The PDK used here is ASAP7 with modified .lib files: the timing, capacitance and power values were changed, while the .lef, .gds and wire RC files are unchanged. All results below are for the modified .lib, and differ from what the original PDK gives.

`src/rtl/ahb_pkg.sv`:
```
// Shared AHB-Lite encodings and default-subordinate state type for the response mux.
package ahb_pkg;

  localparam logic [1:0] HTRANS_IDLE   = 2'b00;
  localparam logic [1:0] HTRANS_BUSY   = 2'b01;
  localparam logic [1:0] HTRANS_NONSEQ = 2'b10;
  localparam logic [1:0] HTRANS_SEQ    = 2'b11;

  localparam logic HRESP_OKAY  = 1'b0;
  localparam logic HRESP_ERROR = 1'b1;

  typedef enum logic [1:0] {
    DS_IDLE = 2'b00,
    DS_ERR1 = 2'b01,
    DS_ERR2 = 2'b10
  } ds_state_t;

  // A select vector is faulty when more than one slot is hot, or when none is hot for a real transfer.
  function automatic logic sel_fault(input logic [3:0] sel, input logic active);
    logic multi_hot;
    multi_hot = ((sel & (sel - 4'd1)) != 4'd0);
    return multi_hot || ((sel == 4'd0) && active);
  endfunction

endpackage

```
`src/rtl/ahb_default_sub.sv`:
```
// Default subordinate: zero-wait OKAY for IDLE/BUSY, two-cycle ERROR for NONSEQ/SEQ.
module ahb_default_sub
  import ahb_pkg::*;
#(
  parameter int DATA_WIDTH = 32
) (
  input  logic                  HCLK,
  input  logic                  HRESETn,
  input  logic                  hready,
  input  logic                  err_req,
  output logic                  hreadyout,
  output logic                  hresp,
  output logic [DATA_WIDTH-1:0] hrdata
);

  ds_state_t state_r;
  logic      hreadyout_r;
  logic      hresp_r;

  // Error-response FSM; outputs are registered alongside the state.
  always_ff @(posedge HCLK or negedge HRESETn) begin
    if (!HRESETn) begin
      state_r     <= DS_IDLE;
      hreadyout_r <= 1'b1;
      hresp_r     <= HRESP_OKAY;
    end else begin
      case (state_r)
        DS_IDLE: begin
          if (hready && err_req) begin
            state_r     <= DS_ERR1;
            hreadyout_r <= 1'b0;
            hresp_r     <= HRESP_ERROR;
          end else begin
            state_r     <= DS_IDLE;
            hreadyout_r <= 1'b1;
            hresp_r     <= HRESP_OKAY;
          end
        end
        DS_ERR1: begin
          state_r     <= DS_ERR2;
          hreadyout_r <= 1'b1;
          hresp_r     <= HRESP_ERROR;
        end
        DS_ERR2: begin
          // The next address phase is accepted here, so a new error can follow with no OKAY gap.
          if (hready && err_req) begin
            state_r     <= DS_ERR1;
            hreadyout_r <= 1'b0;
            hresp_r     <= HRESP_ERROR;
          end else begin
            state_r     <= DS_IDLE;
            hreadyout_r <= 1'b1;
            hresp_r     <= HRESP_OKAY;
          end
        end
        default: begin
          state_r     <= DS_IDLE;
          hreadyout_r <= 1'b1;
          hresp_r     <= HRESP_OKAY;
        end
      endcase
    end
  end

  assign hreadyout = hreadyout_r;
  assign hresp     = hresp_r;
  assign hrdata    = {DATA_WIDTH{1'b0}};

endmodule

```
`src/rtl/ahb_response_mux.sv`:
```
// AHB-Lite response mux: registers the address-phase select and routes the data-phase response.
// Optional select-fault checking and the SEL_ERR port are enabled by AHB_MUX_SEL_CHECK_EN.
module ahb_response_mux
  import ahb_pkg::*;
#(
  parameter int DATA_WIDTH         = 32,
  parameter int NO_OF_SUBORDINATES = 4
) (
  input  logic                  HCLK,
  input  logic                  HRESETn,
  input  logic                  HSEL0,
  input  logic                  HSEL1,
  input  logic                  HSEL2,
  input  logic                  HSELd,
  input  logic [1:0]            HTRANS,
  input  logic [DATA_WIDTH-1:0] HRDATA0,
  input  logic [DATA_WIDTH-1:0] HRDATA1,
  input  logic [DATA_WIDTH-1:0] HRDATA2,
  input  logic                  HREADYOUT0,
  input  logic                  HREADYOUT1,
  input  logic                  HREADYOUT2,
  input  logic                  HRESP0,
  input  logic                  HRESP1,
  input  logic                  HRESP2,
  output logic [DATA_WIDTH-1:0] HRDATA,
  output logic                  HREADY,
`ifdef AHB_MUX_SEL_CHECK_EN
  output logic                  SEL_ERR,
`endif
  output logic                  HRESP
);

  logic [NO_OF_SUBORDINATES-1:0] sel_in_s;
  logic [NO_OF_SUBORDINATES-1:0] sel_r;
  logic                          active_s;
  logic                          err_req_s;
  logic                          hreadyout_d_s;
  logic                          hresp_d_s;
  logic [DATA_WIDTH-1:0]         hrdata_d_s;
  logic [DATA_WIDTH-1:0]         hrdata_s;
  logic                          hready_s;
  logic                          hresp_s;

  assign sel_in_s = {HSELd, HSEL2, HSEL1, HSEL0};

  // Classify the manager's transfer type.
  always_comb begin
    active_s = 1'b0;
    case (HTRANS)
      HTRANS_IDLE, HTRANS_BUSY:  active_s = 1'b0;
      HTRANS_NONSEQ, HTRANS_SEQ: active_s = 1'b1;
      default:                   active_s = 1'b0;
    endcase
  end

  // Data-phase select: captured on each accepted address phase, frozen during wait states.
  always_ff @(posedge HCLK or negedge HRESETn) begin
    if (!HRESETn) begin
      sel_r <= {NO_OF_SUBORDINATES{1'b0}};
    end else if (HREADY) begin
      sel_r <= sel_in_s;
    end else begin
      sel_r <= sel_r;
    end
  end

`ifdef AHB_MUX_SEL_CHECK_EN
  logic fault_s;
  logic fault_r;
  logic sel_err_r;

  assign fault_s   = sel_fault(sel_in_s, active_s);
  assign err_req_s = (HSELd && active_s) || fault_s;

  // Data-phase fault marker and sticky fault flag, cleared only by reset.
  always_ff @(posedge HCLK or negedge HRESETn) begin
    if (!HRESETn) begin
      fault_r   <= 1'b0;
      sel_err_r <= 1'b0;
    end else if (HREADY) begin
      fault_r   <= fault_s;
      sel_err_r <= sel_err_r | fault_s;
    end else begin
      fault_r   <= fault_r;
      sel_err_r <= sel_err_r;
    end
  end

  assign SEL_ERR = sel_err_r;
`else
  assign err_req_s = HSELd && active_s;
`endif

  ahb_default_sub #(
    .DATA_WIDTH (DATA_WIDTH)
  ) u_default_sub (
    .HCLK      (HCLK),
    .HRESETn   (HRESETn),
    .hready    (HREADY),
    .err_req   (err_req_s),
    .hreadyout (hreadyout_d_s),
    .hresp     (hresp_d_s),
    .hrdata    (hrdata_d_s)
  );

  // Response mux: depends only on registered select, so HREADY never loops through HSELx.
  always_comb begin
    hrdata_s = {DATA_WIDTH{1'b0}};
    hready_s = 1'b1;
    hresp_s  = HRESP_OKAY;
`ifdef AHB_MUX_SEL_CHECK_EN
    if (fault_r) begin
      hrdata_s = hrdata_d_s;
      hready_s = hreadyout_d_s;
      hresp_s  = hresp_d_s;
    end else
`endif
    if (sel_r[0]) begin
      hrdata_s = HRDATA0;
      hready_s = HREADYOUT0;
      hresp_s  = HRESP0;
    end else if (sel_r[1]) begin
      hrdata_s = HRDATA1;
      hready_s = HREADYOUT1;
      hresp_s  = HRESP1;
    end else if (sel_r[2]) begin
      hrdata_s = HRDATA2;
      hready_s = HREADYOUT2;
      hresp_s  = HRESP2;
    end else if (sel_r[3]) begin
      hrdata_s = hrdata_d_s;
      hready_s = hreadyout_d_s;
      hresp_s  = hresp_d_s;
    end else begin
      hrdata_s = {DATA_WIDTH{1'b0}};
      hready_s = 1'b1;
      hresp_s  = HRESP_OKAY;
    end
  end

  assign HRDATA = hrdata_s;
  assign HREADY = hready_s;
  assign HRESP  = hresp_s;

endmodule

```
`config.mk`:
```
export PLATFORM = asap7
export DESIGN_NAME = ahb_response_mux
export DESIGN_NICKNAME = d
export VERILOG_FILES = /design/src/rtl/ahb_pkg.sv /design/src/rtl/ahb_default_sub.sv /design/src/rtl/ahb_response_mux.sv
export SDC_FILE = /design/constraint.sdc
export NUM_CORES = 1
export LEC_CHECK = 0
export BUFFER_PORTS_ARGS = -buffer_cell BUFx2_ASAP7_75t_R
export CAP_MARGIN = 20
export CORE_ASPECT_RATIO = 0.7
export CORE_MARGIN = 3
export CORE_UTILIZATION = 32
export CORNER = TC
export DETAILED_ROUTE_END_ITERATION = 10
export PLACE_DENSITY = 0.9
export SLEW_MARGIN = 20
export SYNTH_ARGS = -nofsm -noshare
export SYNTH_HDL_FRONTEND = slang
export SYNTH_SLANG_ARGS = --single-unit
export TC_NLDM_LIB_FILES = /design/modified/asap7sc7p5t_AO_RVT_TT_nldm_211120.lib /design/modified/asap7sc7p5t_INVBUF_RVT_TT_nldm_220122.lib /design/modified/asap7sc7p5t_OA_RVT_TT_nldm_211120.lib /design/modified/asap7sc7p5t_SIMPLE_RVT_TT_nldm_211120.lib /design/modified/asap7sc7p5t_SEQ_RVT_TT_nldm_220123.lib
```
`constraint.sdc`:
```
# times in ps, capacitances in fF
create_clock -name HCLK -period 390 [get_ports HCLK]
set_clock_uncertainty 5 [all_clocks]
set_input_delay 117 -clock HCLK [delete_from_list [all_inputs] [get_ports HCLK]]
set_output_delay 117 -clock HCLK [all_outputs]
set_load 2 [all_outputs]
```
`asap7_excerpts/config.mk`:
```
# From asap7/config.mk (excerpt)
# A value set with ?= is a default, which the design's own settings replace.
export DONT_USE_CELLS          = *x1p*_ASAP7* *xp*_ASAP7*
export DONT_USE_CELLS          += SDF* ICG*
export IO_PLACER_H             ?= M4
export IO_PLACER_V             ?= M5
export PLACE_DENSITY ?= 0.60
export MIN_ROUTING_LAYER       ?= M2
export MIN_CLK_ROUTING_LAYER   ?= M4
export MAX_ROUTING_LAYER       ?= M7
```
`asap7_excerpts/tech.lef`:
```
# From asap7/lef/asap7_tech_1x_201209.lef (excerpt)
LAYER M2
  TYPE ROUTING ;
  DIRECTION HORIZONTAL ;
  WIDTH 0.018 ;
  PITCH 0.045 0.036 ;
END M2
LAYER M3
  TYPE ROUTING ;
  DIRECTION VERTICAL ;
  PITCH 0.036 ;
  WIDTH 0.018 ;
END M3
LAYER M4
  TYPE ROUTING ;
  DIRECTION HORIZONTAL ;
  PITCH 0.048 ;
  WIDTH 0.024 ;
END M4
LAYER M5
  TYPE ROUTING ;
  DIRECTION VERTICAL ;
  PITCH 0.048 ;
  WIDTH 0.024 ;
END M5
LAYER M6
  TYPE ROUTING ;
  DIRECTION HORIZONTAL ;
  PITCH 0.064 ;
  WIDTH 0.032 ;
END M6
LAYER M7
  TYPE ROUTING ;
  DIRECTION VERTICAL ;
  PITCH 0.064 ;
  WIDTH 0.032 ;
  TYPE ROUTING ;
  DIRECTION VERTICAL ;
END M7
# From asap7/lef/asap7sc7p5t_28_R_1x_220121a.lef (excerpt)
SITE asap7sc7p5t
  CLASS CORE ;
  SIZE 0.054 BY 0.270 ;
END asap7sc7p5t
```
`asap7_excerpts/setRC.tcl`:
```
# From asap7/setRC.tcl (excerpt)
# kohm/um and fF/um, for estimates until the routed wires are extracted.
set_layer_rc -layer M2 -resistance 4.62311E-02 -capacitance 1.84542E-01
set_layer_rc -layer M3 -resistance 3.63251E-02 -capacitance 1.53955E-01
set_layer_rc -layer M4 -resistance 2.03083E-02 -capacitance 1.89434E-01
set_layer_rc -layer M5 -resistance 1.93005E-02 -capacitance 1.71593E-01
set_layer_rc -layer M6 -resistance 1.18619E-02 -capacitance 1.76146E-01
set_layer_rc -layer M7 -resistance 1.25311E-02 -capacitance 1.47030E-01
set_wire_rc -signal -resistance 3.23151E-02 -capacitance 1.73323E-01
set_wire_rc -clock -resistance 5.13971E-02 -capacitance 1.44549E-01
```
`asap7_excerpts/modified/cells.lib`:
```
/* modified .lib: these are not the original PDK's values */
/* Excerpt of the modified library that the flow read. Cells: for some kinds of gate, the type with
   the most total area after synthesis (run 1). Some cells of the worst setup path after synthesis
   (run 1) are included. Delay tables are given for some arcs of that path, cut to the rows and
   columns near its slews and loads. Where several tables fit an arc's edges, the slowest sets its
   delay; tables that set no delay on this path are left out. The other tables are samples, cut to
   their first index points. Units and nominal conditions, the same in each file, are given once.
   Other cells, attributes and tables are omitted. */
/* /design/modified/asap7sc7p5t_AO_RVT_TT_nldm_211120.lib (modified) */
library (asap7sc7p5t_AO_RVT_TT_nldm_211120) {
  delay_model : table_lookup;
  capacitive_load_unit (1,ff);
  leakage_power_unit : "1pW";
  time_unit : "1ps";
  voltage_unit : "1V";
  nom_voltage : 0.7;
  lu_table_template (delay_template_7x7_x1) {
    variable_1 : input_net_transition;
    variable_2 : total_output_net_capacitance;
  }
  power_lut_template (power_template_7x7_x1) {
    variable_1 : input_transition_time;
    variable_2 : total_output_net_capacitance;
  }
  cell (AO221x1_ASAP7_75t_R) {
    area : 0.1458;
    leakage_power () {
      value : 92.856;
    }
    pin (Y) {
      direction : output;
      function : "(A1 * A2) + (B1 * B2) + (C)";
      timing () {
        related_pin : "A1";
        timing_sense : positive_unate;
        timing_type : combinational;
        cell_rise (delay_template_7x7_x1) {
          index_1 ("5, 10, 20");
          index_2 ("0.72, 1.44, 2.88");
          values ( \
            "25.0371, 28.758, 35.1377", \
            "26.4459, 30.1635, 36.5427", \
            "29.6364, 33.3627, 39.7243" \
          );
        }
      }
      internal_power () {
        related_pin : "C";
        when : "(!A1 * !A2 * !B1 * !B2)";
        rise_power (power_template_7x7_x1) {
          index_1 ("5, 10");
          index_2 ("0.72, 1.44");
          values ( \
            "0.101995, 0.106096", \
            "0.0995446, 0.10347" \
          );
        }
      }
    }
    pin (A1) {
      direction : input;
      capacitance : 0.453034;
    }
    pin (A2) {
      direction : input;
      capacitance : 0.420102;
    }
    pin (B1) {
      direction : input;
      capacitance : 0.497123;
    }
    pin (B2) {
      direction : input;
      capacitance : 0.465556;
    }
    pin (C) {
      direction : input;
      capacitance : 0.462392;
    }
  }
}
/* /design/modified/asap7sc7p5t_INVBUF_RVT_TT_nldm_220122.lib (modified) */
library (asap7sc7p5t_INVBUF_RVT_TT_nldm_211120) {
  lu_table_template (delay_template_7x7_x1) {
    variable_1 : input_net_transition;
    variable_2 : total_output_net_capacitance;
  }
  cell (BUFx2_ASAP7_75t_R) {
    area : 0.0729;
    leakage_power () {
      value : 92.7697;
    }
    pin (Y) {
      direction : output;
      function : "A";
      timing () {
        related_pin : "A";
        timing_sense : positive_unate;
        timing_type : combinational;
        cell_rise (delay_template_7x7_x1) {
          index_1 ("5, 10");
          index_2 ("1.44, 2.88");
          values ( \
            "28.2795, 33.8163", \
            "31.248, 36.6684" \
          );
        }
      }
    }
    pin (A) {
      direction : input;
      capacitance : 0.566336;
    }
  }
  cell (INVx1_ASAP7_75t_R) {
    area : 0.04374;
    leakage_power () {
      value : 46.5545;
    }
    pin (Y) {
      direction : output;
      function : "!A";
      timing () {
        related_pin : "A";
        timing_sense : negative_unate;
        timing_type : combinational;
        cell_rise (delay_template_7x7_x1) {
          index_1 ("5, 10");
          index_2 ("0.72, 1.44");
          values ( \
            "7.11436, 10.1365", \
            "8.96034, 11.9644" \
          );
        }
      }
    }
    pin (A) {
      direction : input;
      capacitance : 0.508341;
    }
  }
}
/* /design/modified/asap7sc7p5t_OA_RVT_TT_nldm_211120.lib (modified) */
library (asap7sc7p5t_OA_RVT_TT_nldm_211120) {
  lu_table_template (delay_template_7x7_x1) {
    variable_1 : input_net_transition;
    variable_2 : total_output_net_capacitance;
  }
  power_lut_template (power_template_7x7_x1) {
    variable_1 : input_transition_time;
    variable_2 : total_output_net_capacitance;
  }
  cell (OA211x2_ASAP7_75t_R) {
    area : 0.11664;
    pin (Y) {
      direction : output;
      function : "(A1 * B * C) + (A2 * B * C)";
      timing () {
        related_pin : "A2";
        timing_sense : positive_unate;
        timing_type : combinational;
        cell_fall (delay_template_7x7_x1) {
          index_1 ("5, 10, 20");
          index_2 ("1.44, 2.88, 5.76");
          values ( \
            "57.7508, 65.0166, 76.6516", \
            "60.1832, 67.4274, 79.039", \
            "65.5021, 72.7383, 84.3646" \
          );
        }
      }
    }
    pin (A1) {
      direction : input;
      capacitance : 0.517378;
    }
    pin (A2) {
      direction : input;
      capacitance : 0.547922;
    }
    pin (B) {
      direction : input;
      capacitance : 0.417441;
    }
    pin (C) {
      direction : input;
      capacitance : 0.428721;
    }
  }
  cell (OA21x2_ASAP7_75t_R) {
    area : 0.10206;
    leakage_power () {
      value : 106.693;
    }
    pin (Y) {
      direction : output;
      function : "(A1 * B) + (A2 * B)";
      internal_power () {
        related_pin : "B";
        when : "(!A1 * A2)";
        rise_power (power_template_7x7_x1) {
          index_1 ("5, 10, 20");
          index_2 ("1.44, 2.88");
          values ( \
            "0.197377, 0.206915", \
            "0.193169, 0.20242", \
            "0.188414, 0.192696" \
          );
        }
      }
    }
    pin (A1) {
      direction : input;
      capacitance : 0.587965;
    }
    pin (A2) {
      direction : input;
      capacitance : 0.619984;
    }
    pin (B) {
      direction : input;
      capacitance : 0.607013;
    }
  }
  cell (OAI21x1_ASAP7_75t_R) {
    area : 0.11664;
    pin (Y) {
      direction : output;
      function : "(!A1 * !A2) + (!B)";
      timing () {
        related_pin : "B";
        timing_sense : negative_unate;
        timing_type : combinational;
        when : "(!A1 * A2)";
        cell_rise (delay_template_7x7_x1) {
          index_1 ("20, 40");
          index_2 ("1.44, 2.88");
          values ( \
            "22.466, 29.0756", \
            "30.268, 39.3715" \
          );
        }
        cell_fall (delay_template_7x7_x1) {
          index_1 ("40, 80");
          index_2 ("5.76, 11.52");
          values ( \
            "62.9236, 92.9236", \
            "82.6869, 117.318" \
          );
        }
      }
    }
    pin (A1) {
      direction : input;
      capacitance : 1.17914;
    }
    pin (A2) {
      direction : input;
      capacitance : 1.00965;
    }
    pin (B) {
      direction : input;
      capacitance : 1.32573;
    }
  }
}
/* /design/modified/asap7sc7p5t_SIMPLE_RVT_TT_nldm_211120.lib (modified) */
library (asap7sc7p5t_SIMPLE_RVT_TT_nldm_211120) {
  lu_table_template (delay_template_7x7_x1) {
    variable_1 : input_net_transition;
    variable_2 : total_output_net_capacitance;
  }
  cell (AND2x2_ASAP7_75t_R) {
    area : 0.08748;
    leakage_power () {
      value : 121.327;
    }
    pin (Y) {
      direction : output;
      function : "(A * B)";
      timing () {
        related_pin : "A";
        timing_sense : positive_unate;
        timing_type : combinational;
        cell_rise (delay_template_7x7_x1) {
          index_1 ("5, 10, 20");
          index_2 ("1.44, 2.88");
          values ( \
            "23.5459, 27.8878", \
            "25.0136, 29.3424", \
            "27.811, 32.1323" \
          );
        }
      }
    }
    pin (A) {
      direction : input;
      capacitance : 0.381828;
    }
    pin (B) {
      direction : input;
      capacitance : 0.415794;
    }
  }
  cell (NAND2x2_ASAP7_75t_R) {
    area : 0.1458;
    leakage_power () {
      value : 140.503;
    }
    pin (Y) {
      direction : output;
      function : "(!A) + (!B)";
      timing () {
        related_pin : "A";
        timing_sense : negative_unate;
        timing_type : combinational;
        cell_rise (delay_template_7x7_x1) {
          index_1 ("5, 10");
          index_2 ("1.44, 2.88, 5.76");
          values ( \
            "14.6374, 18.9486, 27.0645", \
            "17.0421, 21.2946, 29.6638" \
          );
        }
      }
    }
    pin (A) {
      direction : input;
      capacitance : 1.55686;
    }
    pin (B) {
      direction : input;
      capacitance : 1.65201;
    }
  }
  cell (NOR2x1_ASAP7_75t_R) {
    area : 0.08748;
    leakage_power () {
      value : 39.3901;
    }
    pin (Y) {
      direction : output;
      function : "(!A * !B)";
      timing () {
        related_pin : "A";
        timing_sense : negative_unate;
        timing_type : combinational;
        cell_rise (delay_template_7x7_x1) {
          index_1 ("5, 10");
          index_2 ("0.72, 1.44, 2.88");
          values ( \
            "11.4902, 14.9637, 21.8065", \
            "13.3517, 16.8526, 23.731" \
          );
        }
      }
    }
    pin (A) {
      direction : input;
      capacitance : 0.801088;
    }
    pin (B) {
      direction : input;
      capacitance : 0.813744;
    }
  }
  cell (OR3x1_ASAP7_75t_R) {
    area : 0.08748;
    leakage_power () {
      value : 84.9564;
    }
    pin (Y) {
      direction : output;
      function : "(A) + (B) + (C)";
      timing () {
        related_pin : "A";
        timing_sense : positive_unate;
        timing_type : combinational;
        cell_rise (delay_template_7x7_x1) {
          index_1 ("5, 10");
          index_2 ("0.72, 1.44, 2.88");
          values ( \
            "13.5708, 16.6923, 22.6243", \
            "15.28, 18.3956, 24.337" \
          );
        }
      }
    }
    pin (A) {
      direction : input;
      capacitance : 0.609254;
    }
    pin (B) {
      direction : input;
      capacitance : 0.569654;
    }
    pin (C) {
      direction : input;
      capacitance : 0.569948;
    }
  }
  cell (TIEHIx1_ASAP7_75t_R) {
    area : 0.04374;
    leakage_power () {
      value : 0.517331;
    }
    pin (H) {
      direction : output;
      function : "1";
    }
  }
}
/* /design/modified/asap7sc7p5t_SEQ_RVT_TT_nldm_220123.lib (modified) */
library (asap7sc7p5t_SEQ_RVT_TT_nldm_220123) {
  lu_table_template (delay_template_7x7) {
    variable_1 : input_net_transition;
    variable_2 : total_output_net_capacitance;
  }
  power_lut_template (passive_power_template_7x1) {
    variable_1 : input_transition_time;
  }
  cell (DFFASRHQNx1_ASAP7_75t_R) {
    area : 0.37908;
    leakage_power () {
      value : 291.441;
    }
    pin (QN) {
      direction : output;
      function : "IQN";
      timing () {
        related_pin : "CLK";
        timing_sense : non_unate;
        timing_type : rising_edge;
        cell_rise (delay_template_7x7) {
          index_1 ("5, 10");
          index_2 ("0.72, 1.44, 2.88");
          values ( \
            "51.286, 56.4726, 65.0016", \
            "53.0107, 58.1956, 66.7304" \
          );
        }
      }
    }
    pin (CLK) {
      direction : input;
      capacitance : 0.425867;
      internal_power () {
        when : "(!D * !RESETN * !SETN * !QN)";
        rise_power (passive_power_template_7x1) {
          index_1 ("5, 10");
          values ( \
            "0.304396, 0.301083" \
          );
        }
      }
    }
    pin (D) {
      direction : input;
      capacitance : 0.516745;
    }
    pin (RESETN) {
      direction : input;
      capacitance : 0.680607;
    }
    pin (SETN) {
      direction : input;
      capacitance : 0.993094;
    }
    ff (IQN,IQNN) {
      clear : "!SETN";
      clocked_on : "CLK";
      next_state : "!D";
      preset : "!RESETN";
    }
  }
}
```
The following results are with the modified .lib, not the original.
# Use of the excerpt's cells after synthesis (run 1)
synth_cell_usage:
  columns: ["lib_cell", "n", "area_um2"]
  rows:
  - ["AO221x1", 32, 4.666]
  - ["OA21x2", 34, 3.470]
  - ["DFFASRHQNx1", 8, 3.033]
  - ["BUFx2", 12, 0.875]
  - ["OA211x2", 5, 0.583]
  - ["OAI21x1", 3, 0.350]
  - ["INVx1", 6, 0.262]
  - ["AND2x2", 2, 0.175]
  - ["NOR2x1", 2, 0.175]
  - ["NAND2x2", 1, 0.146]
  - ["OR3x1", 1, 0.087]
  - ["TIEHIx1", 1, 0.044]
  - ["types not in the excerpt (7)", 11, 1.166]
  - ["all cells", 118, 15.032]

# Worst setup path after synthesis (run 1), arc by arc
# OpenSTA, ideal clock, no wires.
synth_launch:
  path_type: "input to output"
  port_arrival_ps: 117.0
synth_arcs:
  columns: ["lib_cell", "arc", "edges", "input_transition_ps", "output_load_fF", "cell_delay_ps"]
  rows:
  - ["OA211x2", "A2->Y", "fall->fall", 0.0, 1.33, 54.7]
  - ["OAI21x1", "B->Y", "fall->rise", 27.8, 2.18, 29.4]
  - ["OAI21x1", "B->Y", "rise->fall", 60.8, 6.45, 77.1]
synth_capture:
  arrival_ps: 278.2
  t_required_ps: 268.0
  slack_ps: -10.2

The following results are with the modified .lib, not the original.
==> parameters.txt, run 1 <==
Parameter                              Value

Status
  Run status ... finished with violations
  Failing checks ... setup timing

Setup path
  Worst setup path category ... reg2out
  Family with the most delay on the worst path ... compound AO/OA/AOI/OAI gates
  Required time of the worst setup path ... around 270 ps
  Crit path cell chain ... OA211x2 -> OAI21x1 -> OAI21x1 -> BUFx3
  CP endpoint kind ... output pin
  Number of buffers and inverters on the critical path ... 1
  Critical Path Source Type ... flop
  Most common cell type on the critical path ... OAI21x1_ASAP7_75t_R
  Stage delay of the slowest cell on the critical path ... between 90 and 100 ps
  Max stage delay cell, worst path ... OA211x2_ASAP7_75t_R
  Maximum net fanout on the critical path ... 4
  Worst endpoint data arrival time ... around 360 ps

Finish
  Antenna diodes ... 0
  # nets final ... between 300 and 400
  Area added between synthesis and finish ... 104%
  Total non-filler cell area in the finished layout ... between 30 and 40 µm²
  Fill cell count ... 251
  Fraction of layout cells with a size suffix above 1 ... approximately 76%
  Share of the core filled with cells ... 69.8%

Pwr
  Pwr Density ... ~13000 mW/mm²
  Leakage power figure ... ~0.019 µW
  P_sw ... 135 µW
  Internal power contribution ... 259 µW
  Fraction of power consumed by combinational cells ... 85.3%
  Switching part of the total power ... between 30 and 40%
  Maximum vdd drop ... around 0.0036 V
  Sequential share of power ... between 10% and 20%
  Share of total power in the clock network ... 4.5%

Job
  Max-Cap Viols ... 0

Route
  DRT Wirelength ... around 980 µm
  Wire length per cell ... 3.05 µm
  Residual antenna-violating net count after detailed routing ... 0
  Via total after detailed routing ... roughly 2200
  Via/cell ratio ... 6.93
  TritonRoute pass-1 iters ... 4
  Iteration-0 DRC count of the detailed router ... between 70 and 80
  DR DRC count ... 0

Timing
  Worst-Margin Slew ... between 50 and 60 ps
  Highest attainable clock frequency ... 2070 MHz
  Final Hold Violating Endpoints ... 0
  Minimum hold slack ... ~54 ps
  Final worst-path setup slack ... -93.1 ps
  Unrepaired setup endpoints after global routing ... yes
  Max transition margin ... 82.2%
  Final setup vio count ... 34
  Minimum clock period after layout ... roughly 480 ps
  Final worst path period share ... 124%
  Count of final max-slew check failures ... 0

Global routing
  Vias in the first global route ... approximately 2100
  GRT Overall Usage ... between 6 and 7%
  Sum of overflow across all layers after global routing ... 0
  Wire length of the first global-routing pass ... 1300 µm
  Maximum number of pins on one net before global-route repair ... 33

Clock network
  CTS H-tree depth ... 1
  Clk slew on worst S/H paths ... around 23 ps
  CTS max path bufs ... 2
  TritonCTS clock tree ... built
  Number of sinks on the clock net ... 8
  Insertion delay to the later sink of the worst-skew pair ... between 60 and 70 ps
  Number of buffers created by CTS ... 3
  Cell at the root of the clock tree ... BUFx2_ASAP7_75t_R
  Number of buffers inserted by hold repair at cts ... 0

Hold path
  Path category of the worst min-delay check ... in2async

Logic synthesis
  Area share of and/or/nand/nor cells after synthesis ... ~6%
  Cell type with the highest aggregate area in the netlist ... AO221x1_ASAP7_75t_R
  Yosys warning count ... 1
  Netlist cell types ... 19
  Post-synthesis sequential element count ... 8
  Compound-gate portion of the synthesized area ... 65.0%
  Share of the yosys chip area belonging to registers ... around a fifth
  Dominant combinational cell family by area after synthesis ... compound AO/OA/AOI/OAI gates
  Synthesized area divided by synthesized cell count ... about 0.13 µm²
  Cell types with the largest area share after synthesis ... AO221x1_ASAP7_75t_R (31%), OA21x2_ASAP7_75t_R (23%), DFFASRHQNx1_ASAP7_75t_R (20%)
  Area of the mapped netlist ... 15.0 µm²
  Share of synthesized cell area in full adder, half adder and majority cells ... 0%
  Post-synthesis instance total ... ~120
  Portion of synthesized cell area occupied by the leading cell type ... between 30% and 40%
  Xor-xnor portion of the synthesized cell area ... 0%

Place
  Total cell area at the placement stage ... roughly 27 µm²
  Port bufs ... between 100 and 150
  Placer's final routability congestion estimate ... around 0.53
  Half-perimeter wire length after detailed placement ... ~820 µm

Die
  Die ar. ... 167 µm²
  Horizontal die dimension ... between 10 and 15 µm
  IO Count ... 144
  Vert. Die Dim ... roughly 12 µm
  Site Rows ... 20
  Initial Util ... between 30% and 40%
  Placeable Area ... 44.0 µm²
## synthesized netlist by cell type
cell and n:
AO21x1_ASAP7_75t_R 5, AOI21x1_ASAP7_75t_R 1, BUFx2_ASAP7_75t_R 12, AO221x1_ASAP7_75t_R 32, AND3x1_ASAP7_75t_R 1, BUFx6f_ASAP7_75t_R 1
OAI22x1_ASAP7_75t_R 1, AND2x2_ASAP7_75t_R 2, NAND2x2_ASAP7_75t_R 1, OAI21x1_ASAP7_75t_R 3, AND2x4_ASAP7_75t_R 1, INVx1_ASAP7_75t_R 6
NOR2x1_ASAP7_75t_R 2, NAND2x1_ASAP7_75t_R 1, DFFASRHQNx1_ASAP7_75t_R 8, OA211x2_ASAP7_75t_R 5, OA21x2_ASAP7_75t_R 34, OR3x1_ASAP7_75t_R 1
TIEHIx1_ASAP7_75t_R 1
## worst register-to-register path: stages (launching register included)
cell and delay, ps:
DFFASRHQNx1_ASAP7_75t_R 78, BUFx3_ASAP7_75t_R 51, NAND2x1_ASAP7_75t_R 28, OAI21x1_ASAP7_75t_R 36, BUFx3_ASAP7_75t_R 46, BUFx3_ASAP7_75t_R 31
OA211x2_ASAP7_75t_R 68, AO21x1_ASAP7_75t_R 25
## power by group through the flow
stage	Combinational, µW	Sequential [µW]	Clock [µW]
after floorplan	164	40.8	0
after global placement	259	40.9	0
after detailed placement	261	41.1	0
after CTS	322	40.6	17.5
after global routing	349	41.1	18.5
final	336	40.5	17.6
## per-stage QoR
stage | std cells | worst slack [ps] | total power (µW) | TNS [ps]
floorplan | 125 | -10.2 | 205 | -10.2
global placement | 308 | -59.7 | 300 | -944
detailed placement | 308 | -61.2 | 302 | -1014
CTS | 320 | -90.0 | 380 | -2600
global route | 320 | -104 | 409 | -2909
finish | 320 | -93.1 | 395 | -2588
## layout by cell type, fill, tap and decap left out
master / instances
BUFx3_ASAP7_75t_R: 37
AO21x1_ASAP7_75t_R: 5
OA211x2_ASAP7_75t_R: 5
NOR2x1_ASAP7_75t_R: 2
OAI21x1_ASAP7_75t_R: 3
OA21x2_ASAP7_75t_R: 34
BUFx2_ASAP7_75t_R: 111
NAND2x2_ASAP7_75t_R: 1
OR3x1_ASAP7_75t_R: 1
AND2x4_ASAP7_75t_R: 1
INVx2_ASAP7_75t_R: 1
OAI22x1_ASAP7_75t_R: 1
BUFx6f_ASAP7_75t_R: 13
NAND2x1_ASAP7_75t_R: 1
BUFx12f_ASAP7_75t_R: 7
AND2x6_ASAP7_75t_R: 1
DFFASRHQNx1_ASAP7_75t_R: 8
INVx6_ASAP7_75t_R: 1
AND3x1_ASAP7_75t_R: 1
INVx1_ASAP7_75t_R: 4
AOI21x1_ASAP7_75t_R: 1
TIEHIx1_ASAP7_75t_R: 8
AO221x1_ASAP7_75t_R: 32
AND2x2_ASAP7_75t_R: 1
## area by class of cell
type	count	area, µm²	share of cell area (%)
clock buffer	3	0.219	0.712
tie	8	0.350	1.14
multi-input combinational	90	10.8	35.0
inverter	6	0.350	1.14
timing repair buffer	165	14.8	48.3
sequential	8	3.03	9.87
tap	40	1.17	3.80
## path summary, 6_finish.rpt
path | startpoint | endpoint | slack [ps] | cells after the start
worst max-delay path | sel_r[0] | HREADY | -93 | 4
worst min-delay path | HRESETn | u_default_sub.state_r[0] | 54 | 1
worst max register to register | sel_r[2] | sel_r[3] | 17 | 7
worst min register to register | u_default_sub.state_r[1] | u_default_sub.state_r[1] | 63 | 1
max in group asynchronous | HRESETn | u_default_sub.hreadyout | 288 | 1
min in group HCLK | u_default_sub.state_r[1] | u_default_sub.state_r[1] | 63 | 1
## metal layers
metal  routed length (µm)  vias up  track usage (%)
M1                      -      803                -
M2                    274     1077             11.7
M3                    309      257             9.14
M4                    234       79             6.60
M5                    157        0             5.82
M6                      0        0                0
M7                      0        -                0
## state kept, by name, indices dropped and copies added (netlist names)
signal,flops
sel_r,4
u_default_sub.hreadyout,1
u_default_sub.hresp,1
u_default_sub.state_r,2
## kinds of logic (layout without fill, tap and decap cells)
kind of cell / after synthesis / count (layout)
buffers and inverters: 19 / 174
AO/OA/AOI/OAI: 81 / 81
other: 1 / 8
flip-flops: 8 / 8
AND/OR/NAND/NOR: 9 / 9
## timing repair
| item | 4_1_cts | 5_1_grt |
|---|---|---|
| pin swaps | 1 | 1 |
| endpoints found under the setup margin | 34 | 34 |
| setup buffers | 3 | 1 |
| resized for setup | 67 | 11 |
| cloned | 6 | 0 |
No activity file was read; power rests on OpenSTA's default activity.
==> inputs of run 2 (changes only) <==
--- a/config.mk
+++ b/config.mk
@@ -9,10 +9,10 @@
 export CAP_MARGIN = 20
 export CORE_ASPECT_RATIO = 0.7
 export CORE_MARGIN = 3
-export CORE_UTILIZATION = 32
+export CORE_UTILIZATION = 30
 export CORNER = TC
 export DETAILED_ROUTE_END_ITERATION = 10
-export PLACE_DENSITY = 0.9
+export PLACE_DENSITY = 0.86
 export SLEW_MARGIN = 20
 export SYNTH_ARGS = -nofsm -noshare
 export SYNTH_HDL_FRONTEND = slang
The following results are with the modified .lib, not the original.
==> run 2 against run 1 <==
The run still ends with setup timing unresolved. Register-to-register slack better by 31 ps. Sequential power is 2% lower. Via count fell by 5.2%. Critical path type unchanged. Power decreased by 17%. Clock power about the same. Largest power group unchanged. Die area is 3.5% higher.
==> parameters.txt, run 2 (synthesis gave the netlist of run 1 again) <==
Parameter                              Value

Setup path
  Maximum net fanout on the critical path ... 5 (was 4)
  Critical Path Source Type ... flop (unchanged)
  Worst reg2reg startpoint ... sel_r[0] (was sel_r[2])
  CP endpoint kind ... output pin (unchanged)
  Crit path cell chain ... OA211x2 -> OAI21x1 -> OAI21x1 -> BUFx3 (unchanged)
  Register-to-Register Path Depth ... 5 (was 7)
  Reg-to-reg critical path endpoint ... u_default_sub.hreadyout (was sel_r[3])
  Max stage delay cell, worst path ... OA211x2_ASAP7_75t_R (unchanged)
  Worst setup path category ... reg2out (unchanged)
  Stage delay of the slowest cell on the critical path ... 91 ps (was 96 ps)
  Most common cell type on the critical path ... OAI21x1_ASAP7_75t_R (unchanged)
  Worst endpoint data arrival time ... 354 ps (was 361 ps)
  Worst reg2reg setup slack ... 48 ps (was 17 ps)
  Required time of the worst setup path ... 268 ps (about the same)

Route
  Wire length per cell ... 2.89 µm (was 3.05 µm)
  Via/cell ratio ... 6.69 (was 6.93)
  Via total after detailed routing ... 2100 (was 2216)
  Residual antenna-violating net count after detailed routing ... 0 (unchanged)
  Iteration-0 DRC count of the detailed router ... 102 (was 72)
  DRT Wirelength ... 909 µm (was 975 µm)
  DR DRC count ... 0 (unchanged)
  TritonRoute pass-1 iters ... 6 (was 4)

Timing
  Count of final max-slew check failures ... 0 (unchanged)
  Minimum hold slack ... 53.6 ps (was 54.0 ps)
  Minimum clock period after layout ... 476 ps (was 483 ps)
  Final worst-path setup slack ... -86.4 ps (was -93.1 ps)
  Final worst path period share ... 122% (was 124%)
  Setup_tns ... -2558 ps (was -2588 ps)
  Max transition margin ... 70.9% (was 82.2%)
  Final Hold Violating Endpoints ... 0 (unchanged)
  Final setup vio count ... 34 (unchanged)
  Highest attainable clock frequency ... 2100 MHz (was 2070 MHz)
  Worst-Margin Slew ... 93.0 ps (was 57.1 ps)
  Unrepaired setup endpoints after global routing ... yes (unchanged)

Finish
  Most common library cell in the layout ignoring fill and taps ... BUFx2_ASAP7_75t_R (unchanged)
  Max FFs per register ... 4 (unchanged)
  Top library cells by usage in the layout, fill and taps aside ... BUFx2_ASAP7_75t_R (142), OA21x2_ASAP7_75t_R (34), AO221x1_ASAP7_75t_R (32), BUFx3_ASAP7_75t_R (14) (was BUFx2_ASAP7_75t_R (111), BUFx3_ASAP7_75t_R (37), OA21x2_ASAP7_75t_R (34), AO221x1_ASAP7_75t_R (32), BUFx6f_ASAP7_75t_R (13))
  Fraction of layout cells with a size suffix above 1 ... 74.6% (was 76.1%)
  Total non-filler cell area in the finished layout ... 27.8 µm² (was 30.7 µm²)
  Area added between synthesis and finish ... 84.9% (was 104%)
  Register ranked first by flip-flop count ... sel_r (unchanged)
  Share of the core filled with cells ... 58.2% (was 69.8%)
  Final Non-Filler Cells ... 314 (was 320)
  Antenna diodes ... 0 (unchanged)
  # nets final ... 384 (was 392)
  Largest registers ... sel_r (4), u_default_sub.state_r (2) (unchanged)

Global routing
  Fraction of M3 tracks used by global routing ... 8.01% (was 9.14%)
  Wire length of the first global-routing pass ... 1250 µm (was 1300 µm)
  M2 Resource Use GR ... 10.9% (was 11.7%)
  Most crowded layer after global routing ... M2 (unchanged)
  Vias in the first global route ... 2068 (was 2083)
  GRT Overall Usage ... 5.98% (was 6.52%)
  M4 routing resource usage after global routing ... 5.72% (was 6.60%)
  Sum of overflow across all layers after global routing ... 0 (unchanged)
  Maximum number of pins on one net before global-route repair ... 33 (unchanged)

Die
  IO Count ... 144 (unchanged)
  Horizontal die dimension ... 14.5 µm (was 14.2 µm)
  Vert. Die Dim ... 11.9 µm (was 11.7 µm)
  Placeable Area ... 47.8 µm² (was 44.0 µm²)
  Site Rows ... 21 (was 20)
  Initial Util ... 31.5% (was 34.1%)
  Die ar. ... 172 µm² (was 167 µm²)

Pwr
  Leakage power figure ... 0.0149 µW (was 0.0186 µW)
  Pwr Density ... 11700 mW/mm² (was 12800 mW/mm²)
  Maximum vdd drop ... 0.00302 V (was 0.00356 V)

Job
  Max-Cap Viols ... 0 (unchanged)

Clock network
  Number of buffers inserted by hold repair at cts ... 0 (unchanged)
  Number of buffers created by CTS ... 3 (unchanged)
  CTS H-tree depth ... 1 (unchanged)
  TritonCTS clock tree ... built (unchanged)
  Cell at the root of the clock tree ... BUFx2_ASAP7_75t_R (unchanged)
  Insertion delay to the later sink of the worst-skew pair ... 64 ps (about the same)
  Number of setup buffers added after CTS ... 0 (was 3)
  Number of sinks on the clock net ... 8 (unchanged)
  Clk slew on worst S/H paths ... 23 ps (about the same)
  CTS max path bufs ... 2 (unchanged)

Status
  Failing checks ... setup timing (unchanged)
  Run status ... finished with violations (unchanged)

Place
  # placed instances ... 311 (was 308)
  Total cell area at the placement stage ... 27.3 µm² (was 27.2 µm²)
  Half-perimeter wire length after detailed placement ... 827 µm (was 815 µm)
  Placer's final routability congestion estimate ... 0.540 (was 0.535)
  Port bufs ... 142 (unchanged)

Hold path
  Path category of the worst min-delay check ... in2async (unchanged)
==> run 2: cell count changes in the layout (fill, tap and decap cells not counted), sizes merged <==
cell  change
BUF       -8
==> run 2: per-stage QoR <==
| step | setup WS, ps | power, µW |
|---|---|---|
| after CTS | -89.9 | 329 |
| after detailed placement | -70.7 | 304 |
| after floorplan | -10.2 | 205 |
| after global placement | -68.0 | 302 |
| after global routing | -103 | 341 |
| final | -86.4 | 326 |
==> run 2: layout make-up <==
type,instances,area [µm²]
flip-flops and latches,8,3.03
fillers,281,20.0
inverters,6,0.262
well taps,42,1.22
tie cells,8,0.350
multi-input cells,90,10.8
clock buffers,3,0.219
repair buffers,157,11.9
==> run 2: routing by layer <==
layer,wire [µm],part of all wire (%),vias to the layer above
M1,-,-,787
M2,282,31,1018
M3,274,30,217
M4,186,20,78
M5,165,18,0
M6,0,0,0
M7,0,0,-
==> run 2: worst max path at each step <==
| stage | start | end | slack, ps |
|---|---|---|---|
| finish | sel_r[0] | HREADY | -86 |
| global route | sel_r[0] | HREADY | -103 |
| CTS | sel_r[0] | HREADY | -90 |
| detailed placement | HREADYOUT2 | HREADY | -71 |
| global placement | HREADYOUT2 | HREADY | -68 |
| floorplan | HREADYOUT2 | HREADY | -10 |
==> run 2: power by group <==
group	internal, µW	switching [µW]
Combinational	160	109
Clock	10.3	7.13
Sequential	33.9	5.76
Total	204	122
==> run 2: timing repair <==
action	CTS	global route
resized for setup	6	1
pin swaps	1	0
setup endpoints to repair	34	34
==> run 2: worst max-delay path: cells and delay by family (launching register included) <==
| kind | cells | cell delay (ps) |
|---|---|---|
| buf+inv | 1 | 51 |
| compound gates | 3 | 165 |
| flops | 1 | 74 |
==> inputs of run 3 (changes only) <==
--- a/config.mk
+++ b/config.mk
@@ -13,6 +13,7 @@
 export CORNER = TC
 export DETAILED_ROUTE_END_ITERATION = 10
 export PLACE_DENSITY = 0.86
+export REMOVE_ABC_BUFFERS = 1
 export SLEW_MARGIN = 20
 export SYNTH_ARGS = -nofsm -noshare
 export SYNTH_HDL_FRONTEND = slang
The following results are with the modified .lib, not the original.
==> run 3 against run 2 <==
The run still ends with setup timing unresolved. Core utilization is 1.5 points higher. Final cell count is 2.2% higher. Critical path depth is 1 higher. Setup slack worse by 6.4 ps. Power is 4.9% higher. Sequential power hardly changed. Critical path type unchanged. Cell area is 2.5% higher. Flip-flop and latch count stayed put. Largest cell class unchanged.
==> parameters.txt, run 3 (synthesis gave the netlist of run 1 again) <==
Parameter                              Value

Finish
  Largest registers ... sel_r (4), u_default_sub.state_r (2) (unchanged)
  Area added between synthesis and finish ... 89.5% (was 84.9%)
  Register ranked first by flip-flop count ... sel_r (unchanged)
  Most common library cell in the layout ignoring fill and taps ... BUFx2_ASAP7_75t_R (unchanged)
  # nets final ... 391 (was 384)
  Fill cell count ... 288 (was 281)
  Fraction of layout cells with a size suffix above 1 ... 75.3% (was 74.6%)
  Total non-filler cell area in the finished layout ... 28.5 µm² (was 27.8 µm²)
  Antenna diodes ... 0 (unchanged)
  Max FFs per register ... 4 (unchanged)
  Area taken by multi-input logic gates ... 10.9 µm² (was 10.8 µm²)
  Top library cells by usage in the layout, fill and taps aside ... BUFx2_ASAP7_75t_R (142), OA21x2_ASAP7_75t_R (34), AO221x1_ASAP7_75t_R (32), BUFx3_ASAP7_75t_R (19) (was BUFx2_ASAP7_75t_R (142), OA21x2_ASAP7_75t_R (34), AO221x1_ASAP7_75t_R (32), BUFx3_ASAP7_75t_R (14))
  Register area ... 3.03 µm² (unchanged)

Route
  DRT Wirelength ... 907 µm (was 909 µm)
  Routed length on M3 ... 266 µm (was 274 µm)
  Iteration-0 DRC count of the detailed router ... 68 (was 102)
  Length of routed M4 wiring ... 172 µm (was 186 µm)
  Via total after detailed routing ... 2163 (was 2100)
  DR DRC count ... 0 (unchanged)
  TritonRoute pass-1 iters ... 4 (was 6)
  Highest layer used for signal routing ... M5 (unchanged)
  Via/cell ratio ... 6.74 (was 6.69)
  Wire length on M2 ... 257 µm (was 282 µm)
  Residual antenna-violating net count after detailed routing ... 0 (unchanged)
  Wire length per cell ... 2.83 µm (was 2.89 µm)

Status
  Failing checks ... setup timing (unchanged)
  Run status ... finished with violations (unchanged)

Pwr
  Sequential share of power ... 11.5% (was 12.1%)
  Switching part of the total power ... 36.9% (was 37.5%)
  Internal power contribution ... 216 µW (was 204 µW)
  Share of total power in the clock network ... 5.1% (was 5.3%)
  Pwr Density ... 12000 mW/mm² (was 11700 mW/mm²)
  Fraction of power consumed by combinational cells ... 83.4% (was 82.5%)
  Maximum vdd drop ... 0.00363 V (was 0.00302 V)
  Leakage power figure ... 0.0156 µW (was 0.0149 µW)
  P_sw ... 126 µW (was 122 µW)

Clock network
  CTS max path bufs ... 2 (unchanged)
  Number of buffers created by CTS ... 3 (unchanged)
  Number of sinks on the clock net ... 8 (unchanged)
  CTS H-tree depth ... 1 (unchanged)
  Cell at the root of the clock tree ... BUFx2_ASAP7_75t_R (unchanged)
  TritonCTS clock tree ... built (unchanged)
  Clk slew on worst S/H paths ... 24 ps (was 23 ps)
  Insertion delay to the later sink of the worst-skew pair ... 64 ps (about the same)

Job
  Max-Cap Viols ... 0 (unchanged)

Timing
  Highest attainable clock frequency ... 2070 MHz (was 2100 MHz)
  Final setup vio count ... 34 (unchanged)
  Final worst-path setup slack ... -92.8 ps (was -86.4 ps)
  Minimum clock period after layout ... 483 ps (was 476 ps)
  Minimum hold slack ... 52.7 ps (was 53.6 ps)
  Final worst path period share ... 124% (was 122%)
  Count of final max-slew check failures ... 0 (unchanged)
  Worst-Margin Slew ... 63.3 ps (was 93.0 ps)
  Final Hold Violating Endpoints ... 0 (unchanged)
  Max transition margin ... 80.2% (was 70.9%)
  Unrepaired setup endpoints after global routing ... yes (unchanged)

Place
  Setup Slack @ Placement ... -71.0 ps (was -70.7 ps)
  Half-perimeter wire length after detailed placement ... 800 µm (was 827 µm)
  Total cell area at the placement stage ... 27.4 µm² (was 27.3 µm²)
  Port bufs ... 142 (unchanged)
  Placer's final routability congestion estimate ... 0.527 (was 0.540)

Setup path
  Worst endpoint data arrival time ... 361 ps (was 354 ps)
  Stage delay of the slowest cell on the critical path ... 78 ps (was 91 ps)
  Most common cell type on the critical path ... OA211x2_ASAP7_75t_R (was OAI21x1_ASAP7_75t_R)
  Max stage delay cell, worst path ... DFFASRHQNx1_ASAP7_75t_R (was OA211x2_ASAP7_75t_R)
  Critical Path Source Type ... flop (unchanged)
  Maximum net fanout on the critical path ... 6 (was 5)
  CP endpoint kind ... output pin (unchanged)
  Crit path cell chain ... OA21x2 -> OA211x2 -> INVx1 -> OA211x2 -> BUFx3 (was OA211x2 -> OAI21x1 -> OAI21x1 -> BUFx3)
  Worst setup path category ... reg2out (unchanged)
  Required time of the worst setup path ... 268 ps (about the same)

Die
  Vert. Die Dim ... 11.9 µm (unchanged)
  Horizontal die dimension ... 14.5 µm (unchanged)
  Site Rows ... 21 (unchanged)
  Die ar. ... 172 µm² (unchanged)
  IO Count ... 144 (unchanged)
  Placeable Area ... 47.8 µm² (unchanged)
  Initial Util ... 31.5% (unchanged)

Global routing
  Sum of overflow across all layers after global routing ... 0 (unchanged)
  Maximum number of pins on one net before global-route repair ... 33 (unchanged)
  Vias in the first global route ... 2067 (was 2068)
  GRT Overall Usage ... 5.75% (was 5.98%)
  Wire length of the first global-routing pass ... 1210 µm (was 1250 µm)

Hold path
  Path category of the worst min-delay check ... in2async (unchanged)
[run 3: changes by cell type in the layout (fill, tap and decap cells not counted), sizes merged]
cell  previous run  this run
AND2             3         4
BUF            160       166
[run 3: worst max-delay path, delay by kind of cell, from the launching register on]
kind	cells	cell delay, ps
flip-flops	1	78
AO/OA/AOI/OAI	3	167
buffers and inverters	2	51
[run 3: path summary, 6_finish.rpt]
| kind | from | end | slack (ps) | cells past startpoint |
|---|---|---|---|---|
| worst max-delay path | sel_r[2] | HRESP | -93 | 5 |
| worst min-delay path | HRESETn | u_default_sub.state_r[0] | 53 | 1 |
| worst max register to register | sel_r[0] | u_default_sub.hreadyout | 17 | 6 |
| worst min register to register | u_default_sub.state_r[1] | u_default_sub.state_r[1] | 60 | 1 |
| max in group asynchronous | HRESETn | u_default_sub.hreadyout | 289 | 1 |
| min in group HCLK | u_default_sub.state_r[1] | u_default_sub.state_r[1] | 60 | 1 |
[run 3: layout make-up]
class | count | share of cell area (%)
multi-input combinational | 91 | 38.3
tie | 8 | 1.23
tap | 42 | 4.30
inverter | 6 | 0.921
sequential | 8 | 10.6
timing repair buffer | 163 | 43.9
clock buffer | 3 | 0.768
[run 3: routing by layer]
metal  vias to the layer above  track usage, %
M7                           -               0
M2                        1032            9.54
M6                           0               0
M5                           0            6.75
M1                         802               -
M3                         234            7.76
M4                          95            5.47
[run 3: power by group through the flow]
| stage | clock network, µW | logic (µW) | registers [µW] |
|---|---|---|---|
| after detailed placement | 0 | 263 | 41.2 |
| after global placement | 0 | 262 | 41.1 |
| after global routing | 18.6 | 299 | 39.9 |
| after CTS | 17.6 | 276 | 40.4 |
| after floorplan | 0 | 143 | 46.2 |
| final | 17.6 | 286 | 39.3 |
[run 3: per-stage QoR]
step | setup TNS, ps | power, µW | utilization [%] | cells
3_5_place_dp | -1130 | 304 | 57.4 | 312
3_3_place_gp | -1172 | 303 | 57.4 | 312
2_1_floorplan | -3434 | 189 | - | 112
6_report | -2356 | 342 | 59.6 | 321
4_1_cts | -2504 | 334 | 58.7 | 317
5_1_grt | -2856 | 358 | 59.6 | 321
[run 3: timing repair]
| action | CTS | global route |
|---|---|---|
| cloned | 0 | 2 |
| endpoints found under the setup margin | 34 | 35 |
| resized for setup | 8 | 2 |
| setup buffers | 2 | 3 |
| pin swaps | 1 | 2 |
| hold buffers | 0 | 0 |
